--- config.mk ---
export PLATFORM = ihp-sg13g2
export DESIGN_NAME = sd_block_write
export DESIGN_NICKNAME = d
export VERILOG_FILES = /design/src/rtl/sd_block_write_pkg.sv /design/src/rtl/sd_block_write_crc16.sv /design/src/rtl/sd_block_write.sv
export SDC_FILE = /design/constraint.sdc
export NUM_CORES = 1
export LEC_CHECK = 0
export BUFFER_PORTS_ARGS = -buffer_cell sg13g2_buf_2
export CAP_MARGIN = 40
export CELL_PAD_IN_SITES_DETAIL_PLACEMENT = 1
export CELL_PAD_IN_SITES_GLOBAL_PLACEMENT = 2
export CORE_MARGIN = 24
export CORE_UTILIZATION = 37
export CTS_CLUSTER_DIAMETER = 40
export DETAILED_ROUTE_END_ITERATION = 8
export GPL_TIMING_DRIVEN = 0
export PLACE_DENSITY_LB_ADDON = 0.2
export SETUP_SLACK_MARGIN = 0.4
export SLEW_MARGIN = 25
export SYNTH_ARGS = -nofsm -noshare
export SYNTH_HDL_FRONTEND = slang
export SYNTH_SLANG_ARGS = --single-unit
--- constraint.sdc ---
create_clock -name clk400 -period 1.6 [get_ports clk400]
set_input_delay 0 -clock clk400 [delete_from_list [all_inputs] [get_ports clk400]]
set_output_delay 0 -clock clk400 [all_outputs]
set_load 0.02 [all_outputs]
--- src/rtl/sd_block_write_pkg.sv ---
// Shared definitions for the SD block-write data path: FSM states, framing
// constants and the error codes also used by the command executor.
package sd_block_write_pkg;

  typedef enum logic [2:0] {
    ST_IDLE,
    ST_PRE,
    ST_TOKEN,
    ST_DATA,
    ST_CRC,
    ST_RWAIT,
    ST_RESP,
    ST_BUSY
  } state_e;

  typedef enum logic [1:0] {
    ERR_OK           = 2'b00,
    ERR_REJECTED     = 2'b01,
    ERR_RESP_TIMEOUT = 2'b10,
    ERR_BUSY_TIMEOUT = 2'b11
  } err_e;

  localparam logic [7:0]  START_TOKEN   = 8'hFE;
  localparam logic [15:0] CRC16_POLY    = 16'h1021;
  localparam logic [2:0]  RESP_ACCEPTED = 3'b010;

endpackage

--- src/rtl/sd_block_write_crc16.sv ---
// Serial CRC16-CCITT (x^16+x^12+x^5+1, init 0), one bit per enabled cycle.
module sd_crc16_serial
  import sd_block_write_pkg::*;
(
  input  logic        clk400,
  input  logic        reset,
  input  logic        clear,
  input  logic        en,
  input  logic        bit_in,
  output logic [15:0] crc
);

  logic [15:0] crc_q, crc_d;
  logic        fb;

  always_comb begin
    fb    = crc_q[15] ^ bit_in;
    crc_d = crc_q;
    if (clear) begin
      crc_d = '0;
    end else if (en) begin
      crc_d = {crc_q[14:0], 1'b0} ^ (fb ? CRC16_POLY : 16'h0000);
    end
  end

  always_ff @(posedge clk400 or posedge reset) begin
    if (reset) crc_q <= '0;
    else       crc_q <= crc_d;
  end

  assign crc = crc_q;

endmodule

--- src/rtl/sd_block_write.sv ---
// SPI-mode single-block write: frames idle/token/512 data bytes/CRC16 onto SDout,
// then collects the card's data-response token and waits out the busy phase.
module sd_block_write
  import sd_block_write_pkg::*;
#(
  parameter int unsigned PRE_BITS     = 8,
  parameter int unsigned RESP_TIMEOUT = 64,
  parameter int unsigned BUSY_TIMEOUT = 65535
) (
  input  logic        clk400,
  input  logic        reset,
  input  logic        start,
  input  logic        SDin,
  output logic        SDout,
  output logic [7:0]  casheAddress,
  input  logic [15:0] casheValue,
  output logic        ready,
  output logic        done,
  output logic [2:0]  respStatus,
  output logic [1:0]  errCode
);

  localparam logic [11:0] PRE_LAST  = 12'(PRE_BITS - 1);
  localparam logic [15:0] RESP_LAST = 16'(RESP_TIMEOUT - 1);
  localparam logic [15:0] BUSY_LAST = 16'(BUSY_TIMEOUT - 1);

  state_e      state_q, state_d;
  logic [11:0] cnt_q, cnt_d;
  logic [15:0] tmo_q, tmo_d;
  logic [15:0] shift_q, shift_d;
  logic [2:0]  resp_sh_q, resp_sh_d;
  logic [7:0]  addr_q, addr_d;
  logic [2:0]  resp_status_q, resp_status_d;
  err_e        err_q, err_d;
  logic        done_q, done_d;

  logic        sd_out;
  logic        crc_clear, crc_en;
  logic [15:0] crc;

  sd_crc16_serial u_crc (
    .clk400 (clk400),
    .reset  (reset),
    .clear  (crc_clear),
    .en     (crc_en),
    .bit_in (sd_out),
    .crc    (crc)
  );

  always_comb begin
    state_d       = state_q;
    cnt_d         = cnt_q;
    tmo_d         = tmo_q;
    shift_d       = shift_q;
    resp_sh_d     = resp_sh_q;
    addr_d        = addr_q;
    resp_status_d = resp_status_q;
    err_d         = err_q;
    done_d        = 1'b0;
    crc_clear     = 1'b0;
    crc_en        = 1'b0;
    sd_out        = 1'b1;

    unique case (state_q)
      ST_IDLE: begin
        crc_clear = 1'b1;
        addr_d    = '0;
        if (start) begin
          state_d       = ST_PRE;
          cnt_d         = '0;
          err_d         = ERR_OK;
          resp_status_d = '0;
        end
      end
      ST_PRE: begin
        if (cnt_q == PRE_LAST) begin
          state_d = ST_TOKEN;
          cnt_d   = '0;
        end else begin
          cnt_d = cnt_q + 12'd1;
        end
      end
      ST_TOKEN: begin
        sd_out = START_TOKEN[~cnt_q[2:0]];
        // word 0 is fetched during the token so DATA starts with it in place
        if (cnt_q[2:0] == 3'd7) begin
          shift_d = casheValue;
          addr_d  = addr_q + 8'd1;
          state_d = ST_DATA;
          cnt_d   = '0;
        end else begin
          cnt_d = cnt_q + 12'd1;
        end
      end
      ST_DATA: begin
        sd_out = shift_q[15];
        crc_en = 1'b1;
        if (cnt_q == 12'hFFF) begin
          state_d = ST_CRC;
          cnt_d   = '0;
        end else begin
          cnt_d = cnt_q + 12'd1;
          // last bit of words 0..254 reloads; the final load wraps the address to 0
          if (cnt_q[3:0] == 4'hF) begin
            shift_d = casheValue;
            addr_d  = addr_q + 8'd1;
          end else begin
            shift_d = {shift_q[14:0], 1'b0};
          end
        end
      end
      ST_CRC: begin
        sd_out = crc[~cnt_q[3:0]];
        if (cnt_q[3:0] == 4'hF) begin
          state_d = ST_RWAIT;
          tmo_d   = '0;
        end else begin
          cnt_d = cnt_q + 12'd1;
        end
      end
      ST_RWAIT: begin
        if (!SDin) begin
          state_d = ST_RESP;
          cnt_d   = '0;
        end else if (tmo_q >= RESP_LAST) begin
          state_d = ST_IDLE;
          err_d   = ERR_RESP_TIMEOUT;
          done_d  = 1'b1;
        end else begin
          tmo_d = tmo_q + 16'd1;
        end
      end
      ST_RESP: begin
        resp_sh_d = {resp_sh_q[1:0], SDin};
        // fourth bit is the end bit; status is the three already shifted in
        if (cnt_q[1:0] == 2'd3) begin
          resp_status_d = resp_sh_q;
          err_d         = (resp_sh_q == RESP_ACCEPTED) ? ERR_OK : ERR_REJECTED;
          state_d       = ST_BUSY;
          tmo_d         = '0;
        end else begin
          cnt_d = cnt_q + 12'd1;
        end
      end
      ST_BUSY: begin
        if (SDin) begin
          state_d = ST_IDLE;
          done_d  = 1'b1;
        end else if (tmo_q >= BUSY_LAST) begin
          state_d = ST_IDLE;
          err_d   = ERR_BUSY_TIMEOUT;
          done_d  = 1'b1;
        end else begin
          tmo_d = tmo_q + 16'd1;
        end
      end
      default: state_d = ST_IDLE;
    endcase
  end

  always_ff @(posedge clk400 or posedge reset) begin
    if (reset) begin
      state_q       <= ST_IDLE;
      cnt_q         <= '0;
      tmo_q         <= '0;
      shift_q       <= '0;
      resp_sh_q     <= '0;
      addr_q        <= '0;
      resp_status_q <= '0;
      err_q         <= ERR_OK;
      done_q        <= 1'b0;
    end else begin
      state_q       <= state_d;
      cnt_q         <= cnt_d;
      tmo_q         <= tmo_d;
      shift_q       <= shift_d;
      resp_sh_q     <= resp_sh_d;
      addr_q        <= addr_d;
      resp_status_q <= resp_status_d;
      err_q         <= err_d;
      done_q        <= done_d;
    end
  end

  assign SDout        = sd_out;
  assign casheAddress = addr_q;
  assign ready        = (state_q == ST_IDLE);
  assign done         = done_q;
  assign respStatus   = resp_status_q;
  assign errCode      = err_q;

endmodule

==> impl_metrics.ini, run 1 <==
[final_layout]
antennaDiodeCount = 0
layout-drive-gt1-share = 0.3156
filler_cell_count = 1436
area_growth_pct = 46.06
post-route-cell-area_mm2 = 0.01232
fin_util = 0.5544
fin_nets = 761

[power_and_ir_drop]
leakage_nw = 660.9
clockPowerShare = 0.457
share_of_total_power_in_combinational_logic = 0.020
ir_worst_vdd_uv = 7459
pwr-share-seq = 0.523
power.density_mw_per_mm2 = 407.5
p_int_mw = 4.277
switching_part_of_the_total_power = 0.1478
psw_mw = 0.7419

[cts]
clkLatencyLatePin_ns = 0.30
cts_sinks = 80
clock_tree.root_cell = buf_8
clk_pin_slew_worst_paths_ns = 0.03
cts_htree_levels = 4
tritoncts.num_buffers = 17
tritoncts = built
maximum_clock_path_buffer_count = 2

[timing]
grt_setup_unrepaired = yes
slew-limit-headroom = 0.8980
period_share = 0.9018
drv_fanout = 1
fin_crit_ns = 1.443
max_freq_mhz = 693.1
tightest_slew_ns = 0.2556
finalSetupViolations = 0
finClkSkew_ns = 0.01085
final-max-slew-violation-count = 0
final-hold-violation-count = 0

[floorplanning]
pin_count = 36
die_area_mm2 = 0.03959
fp.dieH_um = 199.0
core_mm2 = 0.02222
num_tap_cells = 0
core.rowCount = 39
starting_density_of_the_core = 0.3796
die-width_um = 199.0

[synthesis]
ys_dominant_reg_cell = dfrbpq_1
ys_seq_area_frac = 0.4647
postSynthAreaPerCell_um2 = 16.03
ys_ff_latch = 80
synthesis.area_mm2 = 0.008433
netlist_instances = 526
mappedNetlistNets = 546
synth-warning-count = 1
yosys.cell_types.count = 39

[critical_path]
worstPathMaxFanout = 8
timing.reg2reg.worst_path_depth = 10
endpoint_kind = register
crit_reg_reg_startpoint = cnt_q[0]$_DFFE_PP0P_
r2r_end = casheAddress[3]$_DFFE_PP0P_
worst_setup_path_start_kind = register
timing.critical_path.required_ns = 1.79
worst-setup-path-type = reg2reg
critPathArrivalTime_ns = 1.63
regToRegSetupSlack_ns = 0.16

[routing]
via_count = 4519
number_of_vias_per_cell = 5.993
average_wire_per_standard_cell_um = 27.36
detail_route.first_pass.iterations = 4
drc = 0
postRouteAntennaNets = 0
detailedRoute.firstIterationViolations = 147
route.final.wire_length_um = 20630

[global_route]
global_route.usage.total = 0.06710
use_metal2 = 0.1778
first_global_vias = 4527
maximum_number_of_pins_on_one_net_before_global_route_repair = 17
grt.busiest_layer = Metal2
grt_use_metal3 = 0.09933
grt_use_metal4 = 0
antenna_found_initial = 0
wire_length_of_the_first_global_routing_pass_um = 30360
grt-ovfl-total = 0

[placement]
place.port_buffers = 34
placed_area_mm2 = 0.009014
routabilityCongestion = 0.5062
place_hpwl_um = 13190

[outcome]
outcome = complete, but fails checks
violations = fanout limit

[hold_path]
whs_path_depth = 5
min_path_type = in2reg
holdCritStartpoint = start
worstHoldEndpoint = respStatus[2]$_DFFE_PP0P_

[run]
cap_violations = 0
[synthesized netlist by cell type, drive strengths merged (18+ instances only)]
cell / count / share of area
mux2: 23 / 0.049
a21o: 19 / 0.029
nand2: 47 / 0.042
nor3: 18 / 0.022
dfrbpq: 80 / 0.46
nor2: 46 / 0.040
nand3: 19 / 0.020
a21oi: 55 / 0.061
o21ai: 42 / 0.045
buf: 40 / 0.060
inv: 30 / 0.020
nor2b: 24 / 0.027
[sequential cells by signal, summed over array words and instances, names as in the netlist, 2 cells and up]
| name | flops |
|---|---|
| errCode | 2 |
| resp_sh_q | 3 |
| respStatus | 3 |
| casheAddress | 8 |
| state_q | 3 |
| cnt_q | 12 |
| shift_q | 16 |
| tmo_q | 16 |
| u_crc.crc | 16 |
[cells by family after synthesis]
family | after synthesis | share of synthesized area
compound gates | 135 | 0.1613
xor+xnor | 11 | 0.01893
buf+inv | 70 | 0.07918
flops | 80 | 0.4647
mux | 24 | 0.05401
simple gates | 206 | 0.2218
[power by group through the flow]
stage          clock [mW]  combinational [mW]  sequential (mW)
3_5_place_dp            0              0.0738             2.65
6_report             2.29               0.101             2.63
5_1_grt              2.43               0.111             2.62
4_1_cts              2.35              0.0999             2.62
2_1_floorplan           0              0.0377             2.65
3_3_place_gp            0              0.0631             2.65
[cells in the final DEF, fill, tap and decap left out, types with 4 or more instances in the layout]
cell | Yosys | layout
a21o_1 | 18 | 16
a21oi_1 | 52 | 31
a21oi_2 | 3 | 24
a221oi_1 | 4 | 4
a22oi_1 | 15 | 15
and2_1 | 7 | 5
buf_1 | 9 | 109
buf_16 | 1 | 33
buf_2 | 13 | 64
buf_4 | 14 | 14
buf_8 | 3 | 31
dfrbpq_1 | 80 | 67
dfrbpq_2 | 0 | 13
dlygate4sd3_1 | 0 | 17
inv_1 | 29 | 26
inv_2 | 1 | 4
mux2_1 | 23 | 23
nand2_1 | 44 | 34
nand2_2 | 3 | 13
nand2b_1 | 9 | 9
nand3_1 | 19 | 19
nand4_1 | 13 | 13
nor2_1 | 44 | 27
nor2_2 | 2 | 19
nor2b_1 | 22 | 21
nor3_1 | 15 | 11
nor3_2 | 3 | 7
nor4_2 | 2 | 4
o21ai_1 | 42 | 42
or3_1 | 5 | 5
xnor2_1 | 9 | 9
[per-stage QoR]
step	total power [mW]	hold slack (ns)	setup TNS (ns)	std cells	worst slack [ns]
final	5.020	0.06871	0	754	0.1572
after global routing	5.166	0.04394	0	754	0.1002
after CTS	5.072	0.04277	0	712	0.1756
after detailed placement	2.721	0.2422	-4.955	596	-0.3055
after global placement	2.713	0.2417	0	560	0.1626
after floorplan	2.686	0.1837	0	526	0.3779
[worst max-delay path by stage]
stage | start | slack [ns] | end | cells past startpoint
after detailed placement | cnt_q[0]$_DFFE_PP0P_ | -0.31 | shift_q[4]$_DFFE_PP0P_ | 13
after global placement | state_q[1]$_DFFE_PP0P_ | 0.16 | shift_q[4]$_DFFE_PP0P_ | 8
after global routing | cnt_q[0]$_DFFE_PP0P_ | 0.10 | shift_q[9]$_DFFE_PP0P_ | 13
after CTS | cnt_q[0]$_DFFE_PP0P_ | 0.18 | casheAddress[3]$_DFFE_PP0P_ | 10
after floorplan | cnt_q[0]$_DFFE_PP0P_ | 0.38 | casheAddress[6]$_DFFE_PP0P_ | 9
final | cnt_q[0]$_DFFE_PP0P_ | 0.16 | casheAddress[3]$_DFFE_PP0P_ | 10
[layer usage]
layer,share of wire,wire (um),vias up
Metal5,0.00024,5,-
Metal4,0.018,368,2
Metal3,0.39,8106,74
Metal2,0.59,12150,2095
Metal1,-,-,2348
[worst max-delay path, stage by stage (launching register included)]
cell,delay (ns)
dfrbpq_2,0.20
buf_16,0.08
buf_16,0.07
nand4_1,0.14
or3_1,0.21
buf_8,0.09
and4_1,0.08
o21ai_1,0.13
buf_4,0.16
a21o_1,0.08
a21o_1,0.10
[what timing repair did]
action	CTS	global route
setup buffers	67	42
resized for setup	130	65
setup endpoints to repair	76	73
hold buffers	17	0
pin swaps	54	50
hold endpoints to repair	20	0
[layout make-up]
class	instances	area, um2	share of cell area
repair buffers	196	2431	0.1974
clock buffers	32	858.2	0.06967
inverters	30	170.6	0.01385
plain buffers	40	791.1	0.06422
flip-flops and latches	80	3943	0.3201
multi-input cells	376	4124	0.3348
Note: power is estimated with default switching activity, not from simulation.
==> run 2, diff against run 1 <==
==> constraint.sdc (replaced) <==
create_clock -name clk400 -period 1.6 [get_ports clk400]
set_input_delay 0.16 -clock clk400 [delete_from_list [all_inputs] [get_ports clk400]]
set_output_delay 0.16 -clock clk400 [all_outputs]
set_load 0.02 [all_outputs]
==> run 2 against run 1 <==
  * The flow still finishes with violations (fanout limit)
  * Power is 0.27% lower
  * Clock skew is essentially flat
  * Sequential share of layout area fell by 0.13 points
  * Critical path type is now reg2out
  * Largest cell class unchanged
==> impl_metrics.ini, run 2 (same netlist as run 1, synthesis figures left out) <==
[timing]
grt_setup_unrepaired = yes
setup_ws_ns = 0.07845
final-hold-violation-count = 0
final-max-slew-violation-count = 0
holdWs_ns = 0.08827
period_share = 0.9510
finClkSkew_ns = 0.01043
tightest_slew_ns = 0.2465
finalSetupViolations = 0
fin_crit_ns = 1.522
drv_fanout = 1
slew-limit-headroom = 0.9017
timing.setup.tns_ns = 0
max_freq_mhz = 657.2

[routing]
number_of_vias_per_cell = 6.081
drc = 0
via_count = 4445
route.final.wire_length_um = 20710
postRouteAntennaNets = 0
detailedRoute.firstIterationViolations = 161
average_wire_per_standard_cell_um = 28.33
detail_route.first_pass.iterations = 4

[critical_path]
critPathArrivalTime_ns = 1.36
timing.critical_path.required_ns = 1.44
worst-setup-path-type = reg2out
endpoint_kind = output pin
worstPathMaxFanout = 8
critical_path_cell_count = 9
crit_chain = buf_16, buf_16, and3_2, a21oi_2, or2_1, a221oi_1, buf_2, inv_2, buf_8
critical_path.slowest_cell = dfrbpq_2
cp_top_family = buffers and inverters
timing.reg2reg.worst_path_depth = 10
cp_num_buf_inv = 5
worst_setup_path_start_kind = register
critPathMostFrequentCell = buf_16
max_stage_delay_ns = 0.20

[cts]
clkLatencyLatePin_ns = 0.31
maximum_clock_path_buffer_count = 2
clk_pin_slew_worst_paths_ns = 0.03
tritoncts.num_buffers = 17
cts_htree_levels = 4
clock_tree.root_cell = buf_8
cts.hold.buffers_added = 0
tritoncts = built
cts_sinks = 80

[floorplanning]
pin_count = 36
core_mm2 = 0.02222
die_area_mm2 = 0.03959
fp.dieH_um = 199.0
starting_density_of_the_core = 0.3796
die-width_um = 199.0
num_tap_cells = 0
core.rowCount = 39

[outcome]
violations = fanout limit
outcome = complete, but fails checks

[power_and_ir_drop]
power.density_mw_per_mm2 = 404.6
leakage_nw = 663.3
ir_worst_vdd_uv = 7525
fin_total_pwr_mw = 5.006

[placement]
placed_area_mm2 = 0.009014
dpl.cell_count = 596
place.port_buffers = 34
routabilityCongestion = 0.5062
place_hpwl_um = 13190
worst_setup_timing_slack_at_the_placement_stage_ns = -0.3055

[final_layout]
final-instance-count-excl-fill = 731
layout.cells.most_common = buf_1
post-route-cell-area_mm2 = 0.01237
area_growth_pct = 46.73
antennaDiodeCount = 0
fin_nets = 738
layout-drive-gt1-share = 0.3475
layout_common_cells = buf_1 (94), dfrbpq_1 (66), buf_2 (64)
fin_util = 0.5569

[global_route]
grt_use_metal3 = 0.09881
grt.busiest_layer = Metal2
first_global_vias = 4491
maximum_number_of_pins_on_one_net_before_global_route_repair = 17
use_metal2 = 0.1787
wire_length_of_the_first_global_routing_pass_um = 30350
global_route.usage.total = 0.06715
antenna_found_initial = 0
grt_use_metal4 = 0
grt-ovfl-total = 0

[hold_path]
min_path_type = in2reg
whs_path_depth = 2

[run]
cap_violations = 0
[run 2: cell count changes in the layout (fill, tap and decap cells not counted), moves of 3 or more]
cell,previous run,this run
dlygate4sd3_1,17,0
buf_1,109,94
buf_16,33,41
nand2_1,34,29
nand2_2,13,18
nor3_1,11,7
nor3_2,7,11
nor2_1,27,30
nor2_2,19,16
[run 2: repair_timing]
| action | 4_1_cts | 5_1_grt |
|---|---|---|
| cloned | 0 | 0 |
| endpoints found under the setup margin | 76 | 86 |
| gates resized for setup | 153 | 86 |
| setup buffers | 66 | 37 |
| pin swaps | 70 | 59 |
[run 2: cell type report]
| class | instances | area [um2] |
|---|---|---|
| Fill cell | 1421 | 9845 |
| Multi-Input combinational cell | 376 | 4171 |
| Sequential cell | 80 | 3945 |
| Timing Repair Buffer | 173 | 2384 |
| Clock buffer | 32 | 858.2 |
| Buffer | 40 | 847.3 |
| Inverter | 30 | 168.7 |
[run 2: path summary, 6_finish.rpt]
kind,endpoint,start,slack [ns]
min,resp_sh_q[0]$_DFFE_PP0P_,SDin,0.09
max in group asynchronous,respStatus[0]$_DFFE_PP0P_,reset,0.55
min reg2reg,respStatus[2]$_DFFE_PP0P_,respStatus[2]$_DFFE_PP0P_,0.29
max,SDout,cnt_q[0]$_DFFE_PP0P_,0.08
max reg2reg,state_q[0]$_DFFE_PP0P_,cnt_q[0]$_DFFE_PP0P_,0.09
min in group asynchronous,tmo_q[3]$_DFFE_PP0P_,reset,0.28
[run 2: power breakdown]
part           internal (mW)  switching [mW]  total, mW
Sequential              2.63               0       2.63
Combinational         0.0290          0.0460     0.0751
Clock                   1.60           0.703       2.31
Total                   4.26           0.749       5.01
[run 2: worst reg2reg max path: stages (launching register included)]
cell and delay (ns):
dfrbpq_2 0.20, buf_16 0.08, buf_16 0.07, and3_2 0.16, buf_2 0.10, nand4_1 0.13
a21o_1 0.19, a221oi_1 0.16, buf_2 0.13, a21oi_2 0.06, a21o_1 0.12
[run 2: metal layers]
metal,vias to the layer above,routed length (um),share of wire
Metal1,2300,-,-
Metal2,2052,11980,0.58
Metal5,-,0,0
Metal3,93,8123,0.39
Metal4,0,611,0.029
==> run 3, diff against run 2 <==
--- a/config.mk
+++ b/config.mk
@@ -5,14 +5,15 @@
 export SDC_FILE = /design/constraint.sdc
 export NUM_CORES = 1
 export LEC_CHECK = 0
-export BUFFER_PORTS_ARGS = -buffer_cell sg13g2_buf_2
 export CAP_MARGIN = 40
 export CELL_PAD_IN_SITES_DETAIL_PLACEMENT = 1
 export CELL_PAD_IN_SITES_GLOBAL_PLACEMENT = 2
 export CORE_MARGIN = 24
-export CORE_UTILIZATION = 37
+export CORE_UTILIZATION = 38
+export CTS_BUF_LIST = sg13g2_buf_16
 export CTS_CLUSTER_DIAMETER = 40
 export DETAILED_ROUTE_END_ITERATION = 8
+export DONT_BUFFER_PORTS = 1
 export GPL_TIMING_DRIVEN = 0
 export PLACE_DENSITY_LB_ADDON = 0.2
 export SETUP_SLACK_MARGIN = 0.4
==> constraint.sdc (replaced) <==
create_clock -name clk400 -period 1.6 [get_ports clk400]
set_input_delay 0.08 -clock clk400 [delete_from_list [all_inputs] [get_ports clk400]]
set_output_delay 0.08 -clock clk400 [all_outputs]
set_load 0.02 [all_outputs]
==> run 3 against run 2 <==
  * Clock-buffer cell count fell by 15
  * Largest cell class unchanged
  * Clock power fell by 3%
  * The run still ends with fanout limit unresolved
  * Via count fell by 2.9%
  * Sequential share of layout area rose by 1.8 points
  * Non-clock buffer count fell by 40
  * Critical path type is now reg2reg
  * Hold slack got worse by 0.034 ns
  * Clock skew rose by 0.0015 ns
  * Wire length fell by 1.9%
==> impl_metrics.ini, run 3 (same netlist as run 1, synthesis figures left out) <==
[outcome]
outcome = complete, but fails checks
violations = fanout limit

[final_layout]
layout_common_cells = buf_1 (83), dfrbpq_1 (72), o21ai_1 (42)
layout.cells.most_common = buf_1
multiInputGateArea_mm2 = 0.004164
area_growth_pct = 38.68
filler_cell_count = 1375
antennaDiodeCount = 0
fin_nets = 698
fin_util = 0.5472
layout-drive-gt1-share = 0.2952
final-instance-count-excl-fill = 691
sequential_cell_area_mm2 = 0.003934

[routing]
detailedRoute.firstIterationViolations = 231
average_wire_per_standard_cell_um = 29.41
via_count = 4315
postRouteAntennaNets = 0
detail_route.first_pass.iterations = 4
number_of_vias_per_cell = 6.245
route.final.wire_length_um = 20320
drc = 0

[critical_path]
endpoint = state_q[0]$_DFFE_PP0P_
worst_setup_path_start_kind = register
critical_path.startpoint = cnt_q[0]$_DFFE_PP0P_
endpoint_kind = register
timing.critical_path.required_ns = 1.71
worst-setup-path-type = reg2reg
r2r_end = state_q[0]$_DFFE_PP0P_
worstPathMaxFanout = 5
crit_reg_reg_startpoint = cnt_q[0]$_DFFE_PP0P_
regToRegSetupSlack_ns = 0.06
timing.reg2reg.worst_path_depth = 12
critPathArrivalTime_ns = 1.65

[cts]
clock_tree.root_cell = buf_16
clkLatencyLatePin_ns = 0.22
cts_sinks = 80
maximum_clock_path_buffer_count = 2
cts_htree_levels = 4
clk_pin_slew_worst_paths_ns = 0.02
tritoncts.num_buffers = 17
tritoncts = built
cts.hold.buffers_added = 0

[power_and_ir_drop]
psw_mw = 0.7332
share_of_total_power_in_combinational_logic = 0.013
leakage_nw = 641.8
p_int_mw = 4.206
ir_worst_vdd_uv = 5415
pwr-share-seq = 0.532
power.density_mw_per_mm2 = 422.4
clockPowerShare = 0.456
switching_part_of_the_total_power = 0.1484
fin_total_pwr_mw = 4.940

[global_route]
maximum_number_of_pins_on_one_net_before_global_route_repair = 17
wire_length_of_the_first_global_routing_pass_um = 30910
antenna_found_initial = 0
global_route.usage.total = 0.06869
first_global_vias = 4468
grt-ovfl-total = 0

[placement]
dpl.cell_count = 563
place.port_buffers = 0
routabilityCongestion = 0.4937
place_hpwl_um = 13090

[floorplanning]
die_area_mm2 = 0.03880
fp.dieH_um = 197.0
starting_density_of_the_core = 0.3946
num_tap_cells = 0
core.rowCount = 38
die-width_um = 197.0
pin_count = 36
core_mm2 = 0.02137

[timing]
finalSetupViolations = 0
holdWs_ns = 0.05475
finClkSkew_ns = 0.01197
tightest_slew_ns = 0.2852
fin_crit_ns = 1.541
grt_setup_unrepaired = yes
period_share = 0.9630
drv_fanout = 1
final-hold-violation-count = 0
max_freq_mhz = 649.0
final-max-slew-violation-count = 0
slew-limit-headroom = 0.8863

[hold_path]
min_path_type = in2reg
holdCritStartpoint = casheValue[7]
whs_path_depth = 3

[run]
cap_violations = 0
run 3: changes by cell type in the layout (fill, tap and decap cells not counted), moves of 4 or more:
cell,before,now
buf_16,41,34
nand2_2,18,14
nor2b_2,4,9
nand2_1,29,33
buf_2,64,28
inv_1,27,41
dfrbpq_1,66,72
buf_1,94,83
dfrbpq_2,14,8
nor2b_1,20,15
run 3: layout make-up:
type / instances / share of cell area
buffer: 40 / 0.06702
clock buffer: 17 / 0.06593
inverter: 30 / 0.01489
multi-input combinational: 376 / 0.3560
timing repair buffer: 133 / 0.1528
sequential: 80 / 0.3363
clock inverter: 15 / 0.006981
run 3: worst min-delay path by stage:
stage	endpoint	slack (ns)
floorplan	shift_q[15]$_DFFE_PP0P_	0.26
global placement	shift_q[15]$_DFFE_PP0P_	0.27
detailed placement	shift_q[7]$_DFFE_PP0P_	0.28
CTS	shift_q[7]$_DFFE_PP0P_	0.03
global route	resp_sh_q[0]$_DFFE_PP0P_	0.01
finish	shift_q[7]$_DFFE_PP0P_	0.05
run 3: per-layer routing:
metal / up-vias / wire [um] / global-route usage
Metal5: - / 0 / 0
Metal4: 0 / 611 / 0.0004545
Metal3: 88 / 8074 / 0.1023
Metal2: 2009 / 11640 / 0.1807
Metal1: 2218 / - / -
run 3: critical path, cell delays in order (launching register included):
cell and delay, ns:
dfrbpq_2 0.20, buf_16 0.08, buf_16 0.07, buf_8 0.06, nand3_1 0.12, buf_2 0.12
and2_1 0.09, buf_1 0.08, a21o_1 0.13, a221oi_1 0.17, buf_2 0.13, a21oi_1 0.06
a21o_1 0.12
run 3: power groups by stage:
stage / Combinational, mW / Clock [mW] / Sequential, mW
4_1_cts: 0.0614 / 2.29 / 2.63
3_3_place_gp: 0.0484 / 0 / 2.65
2_1_floorplan: 0.0377 / 0 / 2.65
5_1_grt: 0.0694 / 2.39 / 2.62
6_report: 0.0622 / 2.25 / 2.63
3_5_place_dp: 0.0582 / 0 / 2.65
run 3: per-stage QoR:
step / setup TNS (ns) / instance area [um2] / worst slack, ns
6_report: 0 / 11700 / 0.05920
5_1_grt: -0.01446 / 11700 / -0.01446
4_1_cts: 0 / 11180 / 0.1754
3_5_place_dp: -5.530 / 8713 / -0.3250
3_3_place_gp: 0 / 8444 / 0.1619
2_1_floorplan: 0 / 8444 / 0.3779
run 3: repair_timing:
action                                  CTS  global route
pin swaps                                59            42
endpoints found under the setup margin   75            73
setup buffers                            75            21
resized for setup                       148            57
hold endpoints to repair                  0             0
